--- config.mk ---
export PLATFORM = asap7
export DESIGN_NAME = laser_bank
export DESIGN_NICKNAME = d
export VERILOG_FILES = /design/src/rtl/space_invaders_pkg.sv /design/src/rtl/laser_slot.sv /design/src/rtl/laser_bank.sv
export SDC_FILE = /design/constraint.sdc
export NUM_CORES = 1
export LEC_CHECK = 0
export BUFFER_PORTS_ARGS = -buffer_cell BUFx2_ASAP7_75t_R
export CAP_MARGIN = 0
export CORE_UTILIZATION = 60
export CORNER = TC
export CTS_CLUSTER_DIAMETER = 5
export DETAILED_ROUTE_END_ITERATION = 8
export GPL_ROUTABILITY_DRIVEN = 0
export MAX_ROUTING_LAYER = M5
export PLACE_DENSITY = 0.9
export SLEW_MARGIN = 20
export SYNTH_ARGS = -nofsm -noshare
export SYNTH_HDL_FRONTEND = slang
export SYNTH_HIERARCHICAL = 1
export SYNTH_MINIMUM_KEEP_SIZE = 0
export SYNTH_SLANG_ARGS = --single-unit
--- constraint.sdc ---
# times in ps, capacitances in fF
create_clock -name clk -period 380 [get_ports clk]
set_input_delay 0 -clock clk [delete_from_list [all_inputs] [get_ports clk]]
set_output_delay 0 -clock clk [all_outputs]
set_load 2 [all_outputs]
--- src/rtl/space_invaders_pkg.sv ---
// space_invaders_pkg: coordinate width, screen geometry, colours and slot
// state shared by the laser bank and its slots.
package space_invaders_pkg;
   localparam int COORD_W  = 10;
   localparam int SCREEN_W = 640;
   localparam int SCREEN_H = 480;
   localparam logic [2:0] COLOR_BLACK = 3'b000;
   localparam logic [2:0] COLOR_BLUE  = 3'b001;
   localparam logic [2:0] COLOR_GREEN = 3'b010;
   localparam logic [2:0] COLOR_RED   = 3'b100;
   localparam logic [2:0] COLOR_WHITE = 3'b111;
   typedef enum logic {
      SLOT_IDLE   = 1'b0,
      SLOT_FLYING = 1'b1
   } slot_state_e;
endpackage

--- src/rtl/laser_slot.sv ---
// laser_slot: one projectile -- launch, upward motion, retirement and the
// pixel hit test against its rectangle.
module laser_slot
   import space_invaders_pkg::*;
#(
   parameter int LAUNCH_Y    = 432,
   parameter int LASER_LEN   = 8,
   parameter int LASER_WIDTH = 2,
   parameter int STEP        = 4
) (
   input  logic               clk,
   input  logic               reset,
   input  logic               i_tick,
   input  logic               i_launch,
   input  logic               i_kill,
   input  logic [COORD_W-1:0] i_launch_x,
   input  logic [COORD_W-1:0] i_h,
   input  logic [COORD_W-1:0] i_v,
   output logic               o_active,
   output logic [COORD_W-1:0] o_x,
   output logic [COORD_W-1:0] o_y,
   output logic               o_hit
);
   localparam logic [COORD_W-1:0] STEP_C   = COORD_W'(STEP);
   localparam logic [COORD_W-1:0] LAUNCH_C = COORD_W'(LAUNCH_Y);
   localparam logic [COORD_W:0]   LW       = (COORD_W+1)'(LASER_WIDTH);
   localparam logic [COORD_W:0]   LL       = (COORD_W+1)'(LASER_LEN);

   slot_state_e        r_state, w_state_next;
   logic [COORD_W-1:0] r_x, r_y, w_x_next, w_y_next;
   logic [COORD_W:0]   w_h, w_v, w_x, w_y;

   always_ff @(posedge clk or posedge reset) begin
      if (reset) begin
         r_state <= SLOT_IDLE;
         r_x     <= '0;
         r_y     <= '0;
      end else begin
         r_state <= w_state_next;
         r_x     <= w_x_next;
         r_y     <= w_y_next;
      end
   end

   // kill outranks motion; a slot below STEP retires rather than wrapping
   always_comb begin
      w_state_next = r_state;
      w_x_next     = r_x;
      w_y_next     = r_y;
      if (r_state == SLOT_IDLE) begin
         if (i_launch) begin
            w_state_next = SLOT_FLYING;
            w_x_next     = i_launch_x;
            w_y_next     = LAUNCH_C;
         end
      end else if (i_kill) begin
         w_state_next = SLOT_IDLE;
      end else if (i_tick) begin
         if (r_y >= STEP_C) w_y_next = r_y - STEP_C;
         else w_state_next = SLOT_IDLE;
      end
   end

   assign w_h = {1'b0, i_h};
   assign w_v = {1'b0, i_v};
   assign w_x = {1'b0, r_x};
   assign w_y = {1'b0, r_y};

   assign o_active = (r_state == SLOT_FLYING);
   assign o_x      = r_x;
   assign o_y      = r_y;
   assign o_hit    = o_active && (w_h >= w_x) && (w_h < w_x + LW)
                     && (w_v >= w_y) && (w_v < w_y + LL);
endmodule

--- src/rtl/laser_bank.sv ---
// laser_bank: multi-shot laser controller -- free-slot launch, shot cooldown,
// kill decode and registered pixel colour over NUM_LASERS slots.
module laser_bank
   import space_invaders_pkg::*;
#(
   parameter int         NUM_LASERS     = 4,
   parameter int         GUN_Y          = 440,
   parameter int         LASER_LEN      = 8,
   parameter int         LASER_WIDTH    = 2,
   parameter int         STEP           = 4,
   parameter int         COOLDOWN_TICKS = 8,
   parameter logic [2:0] LASER_COLOR    = 3'b111
) (
   input  logic                          clk,
   input  logic                          reset,
   input  logic                          tick,
   input  logic                          fire,
   input  logic [COORD_W-1:0]            gunPosition,
   input  logic                          killingAlien,
   input  logic [2:0]                    killIndex,
   input  logic [COORD_W-1:0]            hPos,
   input  logic [COORD_W-1:0]            vPos,
   output logic [NUM_LASERS-1:0]         laserActive,
   output logic [COORD_W*NUM_LASERS-1:0] xLaser,
   output logic [COORD_W*NUM_LASERS-1:0] yLaser,
   output logic                          fireAccepted,
   output logic [2:0]                    colorLaser
);
   localparam int            CD_W    = $clog2(COOLDOWN_TICKS + 1) + 1;
   localparam logic [CD_W-1:0] CD_LOAD = CD_W'(COOLDOWN_TICKS);

   logic [CD_W-1:0]       r_cooldown;
   logic [NUM_LASERS-1:0] w_idle, w_pick, w_launch, w_kill, w_hit;
   logic                  w_accept;

   // lowest set bit of the idle mask picks the slot to launch
   assign w_idle   = ~laserActive;
   assign w_pick   = w_idle & (~w_idle + NUM_LASERS'(1));
   assign w_accept = fire && (r_cooldown == '0) && (|w_idle);
   assign w_launch = w_accept ? w_pick : '0;

   for (genvar i = 0; i < NUM_LASERS; i++) begin : g_slot
      assign w_kill[i] = killingAlien && (killIndex == 3'(i));
      laser_slot #(
         .LAUNCH_Y   (GUN_Y - LASER_LEN),
         .LASER_LEN  (LASER_LEN),
         .LASER_WIDTH(LASER_WIDTH),
         .STEP       (STEP)
      ) u_slot (
         .clk       (clk),
         .reset     (reset),
         .i_tick    (tick),
         .i_launch  (w_launch[i]),
         .i_kill    (w_kill[i]),
         .i_launch_x(gunPosition),
         .i_h       (hPos),
         .i_v       (vPos),
         .o_active  (laserActive[i]),
         .o_x       (xLaser[COORD_W*i +: COORD_W]),
         .o_y       (yLaser[COORD_W*i +: COORD_W]),
         .o_hit     (w_hit[i])
      );
   end

   always_ff @(posedge clk or posedge reset) begin
      if (reset) begin
         r_cooldown   <= '0;
         fireAccepted <= 1'b0;
         colorLaser   <= COLOR_BLACK;
      end else begin
         r_cooldown   <= w_accept ? CD_LOAD
                       : (tick && r_cooldown != '0) ? r_cooldown - 1'b1 : r_cooldown;
         fireAccepted <= w_accept;
         colorLaser   <= (|w_hit) ? LASER_COLOR : COLOR_BLACK;
      end
   end
endmodule

# Word level (Yosys, flattened, before mapping)
# Cells that the tools add are included.
# totals
reg_bits	93
word_cells	156
# classes
n_addsub	14
n_lt_le_gt_ge	20
n_eq_ne	15
n_mux	44
bitwise	7
reduce_logical	41
# op_table
op	count
two-way mux 10 bit	20
less-than comparator 10 x 11 -> 1 bit	8
greater-or-equal comparator 10 bit	8
adder 10 x 2 -> 11 bit, second input constant	4
adder 10 x 4 -> 11 bit, second input constant	4
greater-or-equal comparator 10 x 3 -> 1 bit, second input constant	4
subtractor 10 x 3 -> 10 bit, second input constant	4
!= test 2 bit, second input constant	12
logical AND 1 bit	23
two-way mux 1 bit	20
AND reduction 4 bit	4
two-way mux 5 bit	2
nonzero test 2 bit	5
inverter 4 bit	2
AND reduction 2 bit	4
OR reduction 4 bit	2
equality test 3 x 2 -> 1 bit, second input constant	2
zero test 5 bit	1
nonzero test 5 bit	1
subtractor 5 x 1 -> 5 bit, second input constant	1
adder 4 x 1 -> 4 bit, second input constant	1
AND 4 bit	1
two-way mux 4 bit	1
inverter 1 bit	4
3 further kinds	3

# Longest topological paths before layout
# Gate-level depths: netlist of run 1.
# logic_depth
ltp_word	7
ltp_mapped	10
ltp_nobuf	9

# Hierarchy
# Netlist of run 1, hierarchy kept.
# modules_own_cells
mod	instances	cells_per_inst	area_each_um2	seq_area_each_um2
laser_slot	4	223	28.227	7.203
laser_bank	1	54	6.794	2.654

# Worst setup path before layout of run 1
# Ideal clock, no wire load.
# synth_timing
path_kind	reg-to-reg
from	reg g_slot[0].u_slot.r_state
to	reg g_slot[3].u_slot.r_x[5]
setup_ps	18.9
arrival_ps	348.6
path_slack_ps	12.5
path_stages_with_launch	11
n_path_buf	2
synth_period_minus_slack_ps	367.5
path_cell_list	DFFASRHQNx1 INVx1 AND4x1 INVx1 AND3x1 BUFx6f AND5x2 NAND2x1 BUFx2 OR2x2 OA21x2
# synth_via
word_cells_on_any_way	8
# synth_rtl
item	line	rtl
start, declared	laser_slot.sv:29	slot_state_e r_state, w_state_next;
start signal, assigned	laser_slot.sv:39	r_state <= w_state_next;
inverter 4 bit	laser_bank.sv:37	assign w_idle = ~laserActive;
OR reduction 4 bit	laser_bank.sv:39	assign w_accept = fire && (r_cooldown == '0) && (|w_idle);
logical AND 1 bit	laser_bank.sv:39	
via w_accept	laser_bank.sv:34	logic w_accept;
two-way mux 4 bit	laser_bank.sv:40	assign w_launch = w_accept ? w_pick : '0;
via w_launch[3]	laser_bank.sv:33	logic [NUM_LASERS-1:0] w_idle, w_pick, w_launch, w_kill, w_hit;
AND reduction 2 bit (no line)	n/a	
end signal, assigned	laser_slot.sv:40	r_x <= w_x_next;
end, declared	laser_slot.sv:30	logic [COORD_W-1:0] r_x, r_y, w_x_next, w_y_next;
# The timed path passes the listed nets, and every way through them passes these cells.
# A chain may end at the register's enable or synchronous reset.

# Final worst setup path of run 1
# layout_timing
from	reg g_slot[0].u_slot.r_x[4]
to	reg colorLaser[1]
# layout_via
elab_chain_cells	7
word_cells_on_any_way	9
# layout_rtl
item	line	rtl
start, declared	laser_slot.sv:30	
start signal, assigned	laser_slot.sv:40	
adder 10 x 2 -> 11 bit / greater-or-equal comparator 10 bit (equally long branches)	laser_slot.sv:72	assign o_hit = o_active && (w_h >= w_x) && (w_h < w_x + LW)
less-than comparator 10 x 11 -> 1 bit / logical AND 1 bit (equally long branches)	laser_slot.sv:72	
logical AND 1 bit (*)	laser_slot.sv:72	
logical AND 1 bit (*) (2 in series)	laser_slot.sv:73	&& (w_v >= w_y) && (w_v < w_y + LL);
via w_hit[0]	laser_bank.sv:33	
OR reduction 4 bit (*)	laser_bank.sv:74	colorLaser <= (|w_hit) ? LASER_COLOR : COLOR_BLACK;
two-way mux 3 bit (*)	laser_bank.sv:74	
end signal, assigned	laser_bank.sv:74	
end, declared	laser_bank.sv:27	output logic [2:0] colorLaser
# The timed path passes the listed nets; every way through them passes the cells marked *.

==> results by group, run 1 <==
Clock tree
  – Cts bufs inserted: 9
  – Root buf cell: BUFx4
  – CTS max path bufs: 2
  – H-tree Lvls: 3
  – Clock net sink count: 83
  – Skew-Pair Late Insertion Delay: 66 ps
  – TritonCTS clock tree: done
  – CTS clk-pin slew, worst paths: 29 ps
  – Resized Gates After CTS: 0

Floorplanning
  – Die footprint: 260 µm²
  – Die W: 16.1 µm
  – Row count: 52
  – Die height: 16.1 µm
  – Io pins: 126
  – Initial core utilization: 60.5%
  – Core area: 198 µm²

Drt
  – ANT nets after route: 0
  – Via Count: 10100
  – WL/cell: 2.21 µm
  – Residual DRC: 0
  – Starting DRT DRC Count: 340
  – Initial DRT Pass Iterations: 4
  – Routed wire length: 2790 µm
  – Avg Vias per Cell: 8.01

Setup path
  – Max FO, Critical Path: 7
  – Arrival time at the worst endpoint: 415 ps
  – Worst Path Class, Setup: reg -> reg
  – Worst EP required: 440 ps
  – Worst Setup End Kind: register
  – Startpoint Class: register
  – Worst setup path start: g_slot[0].u_slot/o_x[4]
  – Reg2reg start: g_slot[0].u_slot/o_x[4]

Pwr
  – Pleak: 106 nW
  – Power per cell area: 12400 nW/µm²
  – Peak VDD IR: 3.56 mV

Yosys
  – #FFs+latches synth: 83
  – Post-synth top cells: INVx1, DFFASRHQNx1, OA21x2
  – Cells after synthesis: 946
  – Post-synth top flop: DFFASRHQNx1
  – Async SR Flop Fraction: 100%
  – Synthesized cell area: 120 µm²
  – Unique masters post-synth: 45
  – Ys Warns: 36
  – Synth top area cells: DFFASRHQNx1, OA21x2, AO21x1, OR2x2, INVx1
  – Area share of the largest cell type after synthesis: 26.3%
  – Dominant cell type by area after synthesis: DFFASRHQNx1
  – Synthesized area per cell: 0.127 µm²
  – Count leader, synth: INVx1
  – Sequential share of the synthesized area: 26.3%

Global routing
  – Largest net degree at the start of global routing: 25
  – Vias in the first global route: 8890
  – Grt ovf: 0
  – First-pass GRT wire length: 4400 µm
  – All-layer global routing usage: 16.5%

Timing
  – Hold slack: 2.55 ps
  – Final WS setup: 24.6 ps
  – Least-Margin Pin Slew: 185 ps
  – F_max: 2.81 GHz
  – Clock skew: 4.70 ps
  – Final min period: 355 ps
  – Unrepaired setup endpoints after global routing: false
  – Worst rel slew slack: 42.2%
  – Endpoints failing setup: 0
  – Tcrit/Tclk final: 93.5%
  – Hold Fails Final Rpt: 0
  – Max-slew violation count: 0
  – Total negative slack: 0 ps

Min path
  – Hold crit path type: in -> reg
  – Min-delay src: killIndex[2]

Finish
  – Fin area: 135 µm²
  – Diode count: 0
  – Layout Cells excl Fill: 1260
  – Area Overhead vs Synth: 13.1%
  – Total of fill cells in the finished design: 1005
  – Fin nets: 1189
  – Share of layout cells above drive strength 1: 44.6%

Place
  – DP Worst Slack: 34.0 ps
  – Placed Cells: 1209
  – Post-detail-place hpwl: 2070 µm
  – Port bufs: 115
  – DP Area: 131 µm²

Status
  – Status: complete, no violations

Run
  – Max-cap violation count: 0
power breakdown:
part | total [mW] | internal (mW) | switching [mW]
Clock | 0.168 | 0.0688 | 0.0993
Sequential | 0.539 | 0.347 | 0.192
Combinational | 0.970 | 0.522 | 0.448
Total | 1.68 | 0.938 | 0.739
cell families after synthesis:
family,Yosys count,synth area share [%]
buffers and inverters,175,8.89
flip-flops,83,26.3
XOR/XNOR,53,7.10
AND/OR/NAND/NOR,296,23.6
other,9,0.329
adder cells (fa/ha/maj),16,1.75
AO/OA/AOI/OAI,314,32.1
worst paths after layout:
kind | end | slack (ps) | depth (start not counted)
hold / removal | g_slot[1].u_slot/o_active | 3 | 5
hold reg to reg | r_cooldown[4] | 73 | 1
max in group asynchronous | g_slot[2].u_slot/o_y[8] | 305 | 5
setup reg to reg | colorLaser[1] | 25 | 7
min in group asynchronous | g_slot[3].u_slot/o_x[8] | 18 | 4
setup / recovery | colorLaser[1] | 25 | 7
what timing repair did:
item / CTS / global route
setup buffers: 0 / 0
endpoints found under the hold margin: 131 / 0
hold buffers: 35 / 0
per-stage QoR:
stage	util [%]	total power [mW]
floorplan	-	1.34
global placement	66.3	1.48
detailed placement	66.3	1.50
CTS	68.4	1.67
global route	68.4	1.73
finish	68.4	1.68
metal layers:
metal / track usage [%] / wire, µm / share of wire [%] / up-vias
M2: 29.9 / 954 / 34 / 5441
M6: - / 0 / 0 / 0
M4: 2.48 / 348 / 12 / 89
M3: 26.2 / 1410 / 50 / 820
M1: - / - / - / 3740
M5: 3.12 / 78 / 2.8 / 0
M7: - / 0 / 0 / -
flip-flops by register name, summed over array words and instances (netlist names):
signal and cells:
g_slot.u_slot/o_y 32, g_slot.u_slot/o_active 4, colorLaser 1, fireAccepted 1, r_cooldown 5, g_slot.u_slot/o_x 40
worst max-delay path, cell delays in order (launching register included):
cell and delay (ps):
DFFASRHQNx1 86, OR5x1 61, NOR3x1 37, AO21x1 27, OA211x2 34, OA211x2 38, OA221x2 27, OR4x1 38
layout by cell type, fill, tap and decap left out, types with 16 or more instances in the layout:
master,count
INVx1,107
OR3x1,40
OA21x2,82
TIEHIx1,83
AND3x1,46
OAI21x1,22
AO22x1,24
OR2x2,57
DFFASRHQNx1,83
OA22x2,20
AND4x1,24
AND2x2,24
MAJx2,16
BUFx2,150
XOR2x2,28
OA211x2,28
AO21x1,61
NAND2x1,45
XNOR2x2,25
BUFx3,22
final cells by class:
| cell class | count | area, µm² | area share, % |
|---|---|---|---|
| Inverter | 115 | 5.15 | 3.80 |
| Clock buffer | 11 | 1.30 | 0.958 |
| Multi-Input combinational cell | 679 | 77.2 | 57.0 |
| Clock inverter | 5 | 0.423 | 0.312 |
| Sequential cell | 83 | 31.5 | 23.2 |
| Tap cell | 104 | 3.03 | 2.24 |
| Tie cell | 91 | 3.98 | 2.94 |
| Timing Repair Buffer | 172 | 12.9 | 9.50 |
No activity file was read; power rests on OpenSTA's default activity.
==> run 2, diff against run 1 <==
--- a/config.mk
+++ b/config.mk
@@ -7,16 +7,14 @@
 export LEC_CHECK = 0
 export BUFFER_PORTS_ARGS = -buffer_cell BUFx2_ASAP7_75t_R
 export CAP_MARGIN = 0
-export CORE_UTILIZATION = 60
+export CORE_UTILIZATION = 59
 export CORNER = TC
 export CTS_CLUSTER_DIAMETER = 5
 export DETAILED_ROUTE_END_ITERATION = 8
 export GPL_ROUTABILITY_DRIVEN = 0
 export MAX_ROUTING_LAYER = M5
-export PLACE_DENSITY = 0.9
+export PLACE_DENSITY = 0.89
 export SLEW_MARGIN = 20
 export SYNTH_ARGS = -nofsm -noshare
 export SYNTH_HDL_FRONTEND = slang
-export SYNTH_HIERARCHICAL = 1
-export SYNTH_MINIMUM_KEEP_SIZE = 0
 export SYNTH_SLANG_ARGS = --single-unit
==> results by group, run 2 <==
Run
  – Max-cap violation count: 0

Finish
  – Diode count: 0
  – Layout Cells excl Fill: 1263
  – Most frequent cells in the layout: BUFx2, INVx1, DFFASRHQNx1, TIEHIx1, AO21x1
  – Fin area: 132 µm²
  – Final core utilization: 69.2%
  – Max FFs per register: 40
  – Commonest non-fill, non-tap cell in the layout: BUFx2
  – Share of layout cells above drive strength 1: 45.7%
  – Area Overhead vs Synth: 16.4%
  – Fin nets: 1194

Pwr
  – Power per cell area: 11900 nW/µm²
  – Total chip power: 1.56 mW
  – Clock share of power: 10.5%
  – Pleak: 108 nW
  – Net Sw Frac: 41.4%
  – Peak VDD IR: 4.14 mV
  – P_sw: 647 µW
  – Sequential share of power: 28.9%
  – Comb power frac: 60.5%
  – Internal power: 918 µW

Floorplanning
  – Initial core utilization: 59.5%
  – Die height: 15.9 µm
  – Die footprint: 251 µm²
  – Row count: 51
  – Core area: 190 µm²
  – Io pins: 126
  – Die W: 15.9 µm

Place
  – Placed Cells: 1192
  – Port bufs: 115
  – Post-detail-place hpwl: 1960 µm
  – DP Worst Slack: 17.6 ps
  – DP Area: 126 µm²

Clock tree
  – H-tree Lvls: 3
  – CTS max path bufs: 2
  – Skew-Pair Late Insertion Delay: 66 ps
  – Cts bufs inserted: 9
  – Clock net sink count: 83
  – TritonCTS clock tree: done
  – CTS clk-pin slew, worst paths: 27 ps
  – Root buf cell: BUFx4

Setup path
  – Reg2reg start: g_slot[1].u_slot.o_x[4]
  – Startpoint Class: register
  – Worst EP required: 428 ps
  – Cell mode on critical path: OR4x2
  – Worst path max stage delay: 65 ps
  – Worst Setup End Kind: register
  – CP Cell Sequence: OR4x2 -> OR4x2 -> OA21x2 -> XNOR2x1 -> AND4x1 -> OA211x2 -> OR5x1 -> NAND3x1
  – Worst Path Class, Setup: reg -> reg
  – Slowest-stage cell, CP: DFFASRHQNx1
  – Buf/Inv on CP: 0
  – Delay-heaviest family, CP: simple AND/OR/NAND/NOR gates
  – Worst setup path start: g_slot[1].u_slot.o_x[4]
  – Max FO, Critical Path: 5
  – Arrival time at the worst endpoint: 408 ps

Yosys
  – Sequential share of the synthesized area: 27.8%
  – Synthesized area per cell: 0.122 µm²
  – Async SR Flop Fraction: 100%
  – Synth top area cells: DFFASRHQNx1, OA21x2, AO21x1, BUFx2, INVx1
  – Ys Warns: 1
  – Post-synth top cells: INVx1, BUFx2, DFFASRHQNx1
  – Unique masters post-synth: 46
  – Area share of the largest cell type after synthesis: 27.8%
  – Count leader, synth: INVx1
  – Synthesized cell area: 113 µm²
  – Cells after synthesis: 928
  – Post-synth top flop: DFFASRHQNx1
  – #FFs+latches synth: 83
  – Dominant cell type by area after synthesis: DFFASRHQNx1

Global routing
  – Largest net degree at the start of global routing: 52
  – First-pass GRT wire length: 4150 µm
  – Grt ovf: 0
  – Vias in the first global route: 8648
  – All-layer global routing usage: 16.5%

Drt
  – WL/cell: 2.08 µm
  – Routed wire length: 2630 µm
  – Initial DRT Pass Iterations: 4
  – Starting DRT DRC Count: 357
  – Via Count: 9639
  – ANT nets after route: 0
  – Avg Vias per Cell: 7.63
  – Residual DRC: 0

Timing
  – Endpoints failing setup: 0
  – Hold slack: 5.31 ps
  – Total negative slack: 0 ps
  – Final min period: 360 ps
  – F_max: 2.78 GHz
  – Clock skew: 5.29 ps
  – Least-Margin Pin Slew: 117 ps
  – Unrepaired setup endpoints after global routing: false
  – Final WS setup: 19.7 ps
  – Max-slew violation count: 0
  – Tcrit/Tclk final: 94.8%
  – Worst rel slew slack: 63.3%
  – Hold Fails Final Rpt: 0

Min path
  – Hold crit path type: in -> async

Status
  – Status: complete, no violations
[run 2: cell count changes after synthesis, sizes merged, moves of 7 or more]
cell,before,now
BUF,60,93
MAJ,16,35
AO21,61,75
NOR2,11,24
OAI21,22,9
AO22,24,13
OA21,82,71
XOR2,28,17
AND2,24,34
AND3,46,36
AND4,29,20
OR2,57,48
AO222,0,7
[run 2: cell families (layout without fill, tap and decap cells)]
| group | after synthesis | after routing | synth area share [%] |
|---|---|---|---|
| AO/OA/AOI/OAI | 281 | 281 | 28.6 |
| AND/OR/NAND/NOR | 277 | 277 | 22.4 |
| buffers and inverters | 203 | 347 | 10.4 |
| flip-flops | 83 | 83 | 27.8 |
| XOR/XNOR | 47 | 47 | 6.68 |
| adder cells (fa/ha/maj) | 35 | 35 | 4.07 |
| other | 2 | 91 | 0.0773 |
[run 2: power groups by stage]
| stage | Sequential (mW) | Combinational [mW] | Clock [mW] |
|---|---|---|---|
| final | 0.453 | 0.947 | 0.165 |
| after global routing | 0.461 | 0.986 | 0.172 |
| after CTS | 0.451 | 0.943 | 0.165 |
| after detailed placement | 0.457 | 0.919 | 0 |
| after global placement | 0.455 | 0.908 | 0 |
| after floorplan | 0.411 | 0.791 | 0 |
[run 2: path summary, 6_finish.rpt]
kind | endpoint | slack [ps] | depth (start not counted)
setup reg to reg | colorLaser[1] | 20 | 8
setup / recovery | colorLaser[1] | 20 | 8
hold / removal | r_cooldown[3] | 5 | 6
min in group clk | g_slot[1].u_slot.o_y[2] | 6 | 5
hold reg to reg | r_cooldown[4] | 63 | 1
max in group asynchronous | g_slot[3].u_slot.o_y[2] | 284 | 7
[run 2: layout make-up]
type	instances	area (µm²)
clock buffers	13	1.44
clock inverters	3	0.248
fillers	957	58.6
inverters	110	4.83
multi-input cells	640	69.9
flip-flops and latches	83	31.5
well taps	102	2.97
tie cells	91	3.98
repair buffers	221	16.9
[run 2: metal layers]
metal,global-route usage [%],wire length (µm),vias up
M1,-,-,3610
M2,29.2,800,5062
M3,25.8,1300,854
M4,3.26,419,113
M5,3.52,105,0
M6,-,0,0
M7,-,0,-
[run 2: what timing repair did]
| action | CTS | global route |
|---|---|---|
| resized for setup | 0 | 0 |
| hold buffers | 55 | 0 |
| setup buffers | 0 | 0 |
| endpoints found under the hold margin | 79 | 0 |
[run 2: worst min-delay path, stage by stage]
cell   delay, ps
BUFx2         15
BUFx2         17
BUFx2         17
BUFx2         17
BUFx2         18
INVx2         19
==> run 3, diff against run 2 <==
--- a/config.mk
+++ b/config.mk
@@ -5,16 +5,18 @@
 export SDC_FILE = /design/constraint.sdc
 export NUM_CORES = 1
 export LEC_CHECK = 0
-export BUFFER_PORTS_ARGS = -buffer_cell BUFx2_ASAP7_75t_R
+export BUFFER_PORTS_ARGS = -buffer_cell BUFx3_ASAP7_75t_R
 export CAP_MARGIN = 0
-export CORE_UTILIZATION = 59
+export CORE_UTILIZATION = 61
 export CORNER = TC
 export CTS_CLUSTER_DIAMETER = 5
 export DETAILED_ROUTE_END_ITERATION = 8
 export GPL_ROUTABILITY_DRIVEN = 0
 export MAX_ROUTING_LAYER = M5
-export PLACE_DENSITY = 0.89
+export PLACE_DENSITY = 0.91
 export SLEW_MARGIN = 20
 export SYNTH_ARGS = -nofsm -noshare
 export SYNTH_HDL_FRONTEND = slang
+export SYNTH_HIERARCHICAL = 1
+export SYNTH_MINIMUM_KEEP_SIZE = 0
 export SYNTH_SLANG_ARGS = --single-unit
==> constraint.sdc (replaced) <==
# times in ps, capacitances in fF
create_clock -name clk -period 460 [get_ports clk]
set_input_delay 0 -clock clk [delete_from_list [all_inputs] [get_ports clk]]
set_output_delay 0 -clock clk [all_outputs]
set_load 2 [all_outputs]
==> results by group, run 3 (synthesized netlist as in run 1, its figures left out) <==
Floorplanning
  – Io pins: 126
  – Die height: 16.0 µm
  – Die footprint: 256 µm²
  – Die W: 16.0 µm
  – Initial core utilization: 62.4%
  – Row count: 51
  – Core area: 192 µm²

Clock tree
  – CTS clk-pin slew, worst paths: 27 ps
  – Cts bufs inserted: 9
  – CTS max path bufs: 2
  – Resized Gates After CTS: 0
  – H-tree Lvls: 3
  – Skew-Pair Late Insertion Delay: 66 ps
  – Clock net sink count: 83
  – TritonCTS clock tree: done
  – Root buf cell: BUFx4

Setup path
  – Startpoint Class: register
  – Worst setup path start: g_slot[0].u_slot/o_active
  – Reg2Reg Capture Point: g_slot[3].u_slot/o_y[2]
  – Reg2reg start: g_slot[0].u_slot/o_active
  – Worst setup path endpoint: g_slot[3].u_slot/o_y[2]
  – Arrival time at the worst endpoint: 436 ps
  – Max FO, Critical Path: 12
  – Worst Path Class, Setup: reg -> reg
  – R2R depth: 9
  – Worst EP required: 510 ps
  – FF-to-FF setup slack: 74 ps
  – Worst Setup End Kind: register

Drt
  – Routed wire length: 2730 µm
  – Avg Vias per Cell: 8.25
  – Initial DRT Pass Iterations: 4
  – Residual DRC: 0
  – WL/cell: 2.21 µm
  – ANT nets after route: 0
  – Starting DRT DRC Count: 234
  – Via Count: 10200

Finish
  – Share of layout cells above drive strength 1: 43.5%
  – Area Overhead vs Synth: 12.8%
  – Commonest non-fill, non-tap cell in the layout: BUFx3
  – Fin nets: 1169
  – Most frequent cells in the layout: BUFx3, INVx1, DFFASRHQNx1, TIEHIx1, OA21x2
  – Diode count: 0
  – Max FFs per register: 40

Global routing
  – First-pass GRT wire length: 4310 µm
  – Grt ovf: 0
  – Vias in the first global route: 8818
  – All-layer global routing usage: 16.3%
  – Largest net degree at the start of global routing: 25

Timing
  – Final min period: 386 ps
  – Final WS setup: 74.3 ps
  – Total negative slack: 0 ps
  – Worst rel slew slack: 43.7%
  – Clock skew: 4.88 ps
  – Unrepaired setup endpoints after global routing: false
  – Endpoints failing setup: 0
  – Least-Margin Pin Slew: 180 ps
  – Tcrit/Tclk final: 83.9%
  – F_max: 2.59 GHz
  – Max-slew violation count: 0
  – Hold Fails Final Rpt: 0

Pwr
  – Power per cell area: 10200 nW/µm²
  – Peak VDD IR: 2.87 mV
  – Pleak: 108 nW
  – Total chip power: 1.38 mW

Status
  – Status: complete, no violations

Place
  – Port bufs: 115
  – DP Worst Slack: 80.0 ps
  – Post-detail-place hpwl: 2020 µm

Min path
  – Hold crit path type: in -> reg

Run
  – Max-cap violation count: 0
[run 3: cell types whose count changed in the layout (fill, tap and decap cells not counted), sizes merged, moves of 7 or more]
cell,change
OAI21,+13
AND2,-10
OR2,+9
OA21,+11
MAJ,-19
AND3,+10
AO22,+11
BUF,-69
NOR2,-13
AO222,-7
XOR2,+11
AO21,-14
AND4,+9
[run 3: power breakdown]
group	internal, mW	switching (mW)
Sequential	0.287	0.179
Combinational	0.441	0.345
Clock	0.0507	0.0754
[run 3: layout make-up]
| cell class | count | area, µm² |
|---|---|---|
| sequential | 83 | 31.5 |
| multi-input combinational | 679 | 77.2 |
| clock buffer | 13 | 1.31 |
| tap | 102 | 2.97 |
| fill | 1021 | 56.8 |
| clock inverter | 2 | 0.146 |
| timing repair buffer | 152 | 12.8 |
| inverter | 115 | 5.15 |
| tie | 91 | 3.98 |
[run 3: through the flow]
step                      hold WS [ps]  instances  instance area, µm²  util [%]
after floorplan                  -6.42       1028                 123         -
after global placement            20.3       1188                 131      68.3
after detailed placement          20.9       1188                 131      68.3
after CTS                        0.575       1237                 135      70.4
after global routing              1.59       1237                 135      70.4
final                             2.51       1237                 135      70.4
[run 3: repair_timing]
action                    4_1_cts  5_1_grt
hold buffers                   34        0
hold endpoints to repair      132        0
setup buffers                   0        0
[run 3: routing by layer]
layer,routed length (µm),vias to the layer above,track usage [%],part of all wire [%]
M2,916,5607,30.0,34
M6,0,0,-,0
M4,347,95,2.13,13
M3,1390,807,25.7,51
M1,-,3699,-,-
M5,76,0,3.06,2.8
M7,0,-,-,0
[run 3: how the worst min path moves through the flow]
stage,slack [ps],endpoint,depth (start not counted),from
2_1_floorplan,-6,colorLaser[1],1,reset
5_1_grt,2,r_cooldown[3],5,tick
3_5_place_dp,21,colorLaser[1],2,reset
4_1_cts,0.6,r_cooldown[3],5,tick
6_report,3,r_cooldown[3],5,tick
3_3_place_gp,20,colorLaser[1],2,reset
[run 3: worst max-delay path: stages, from the launching register on]
cell,delay [ps]
DFFASRHQNx1,82
INVx1,40
AND4x1,41
INVx1,10
AND3x1,26
AND5x2,36
NAND2x1,48
BUFx3,44
AND3x1,28
AO21x1,16
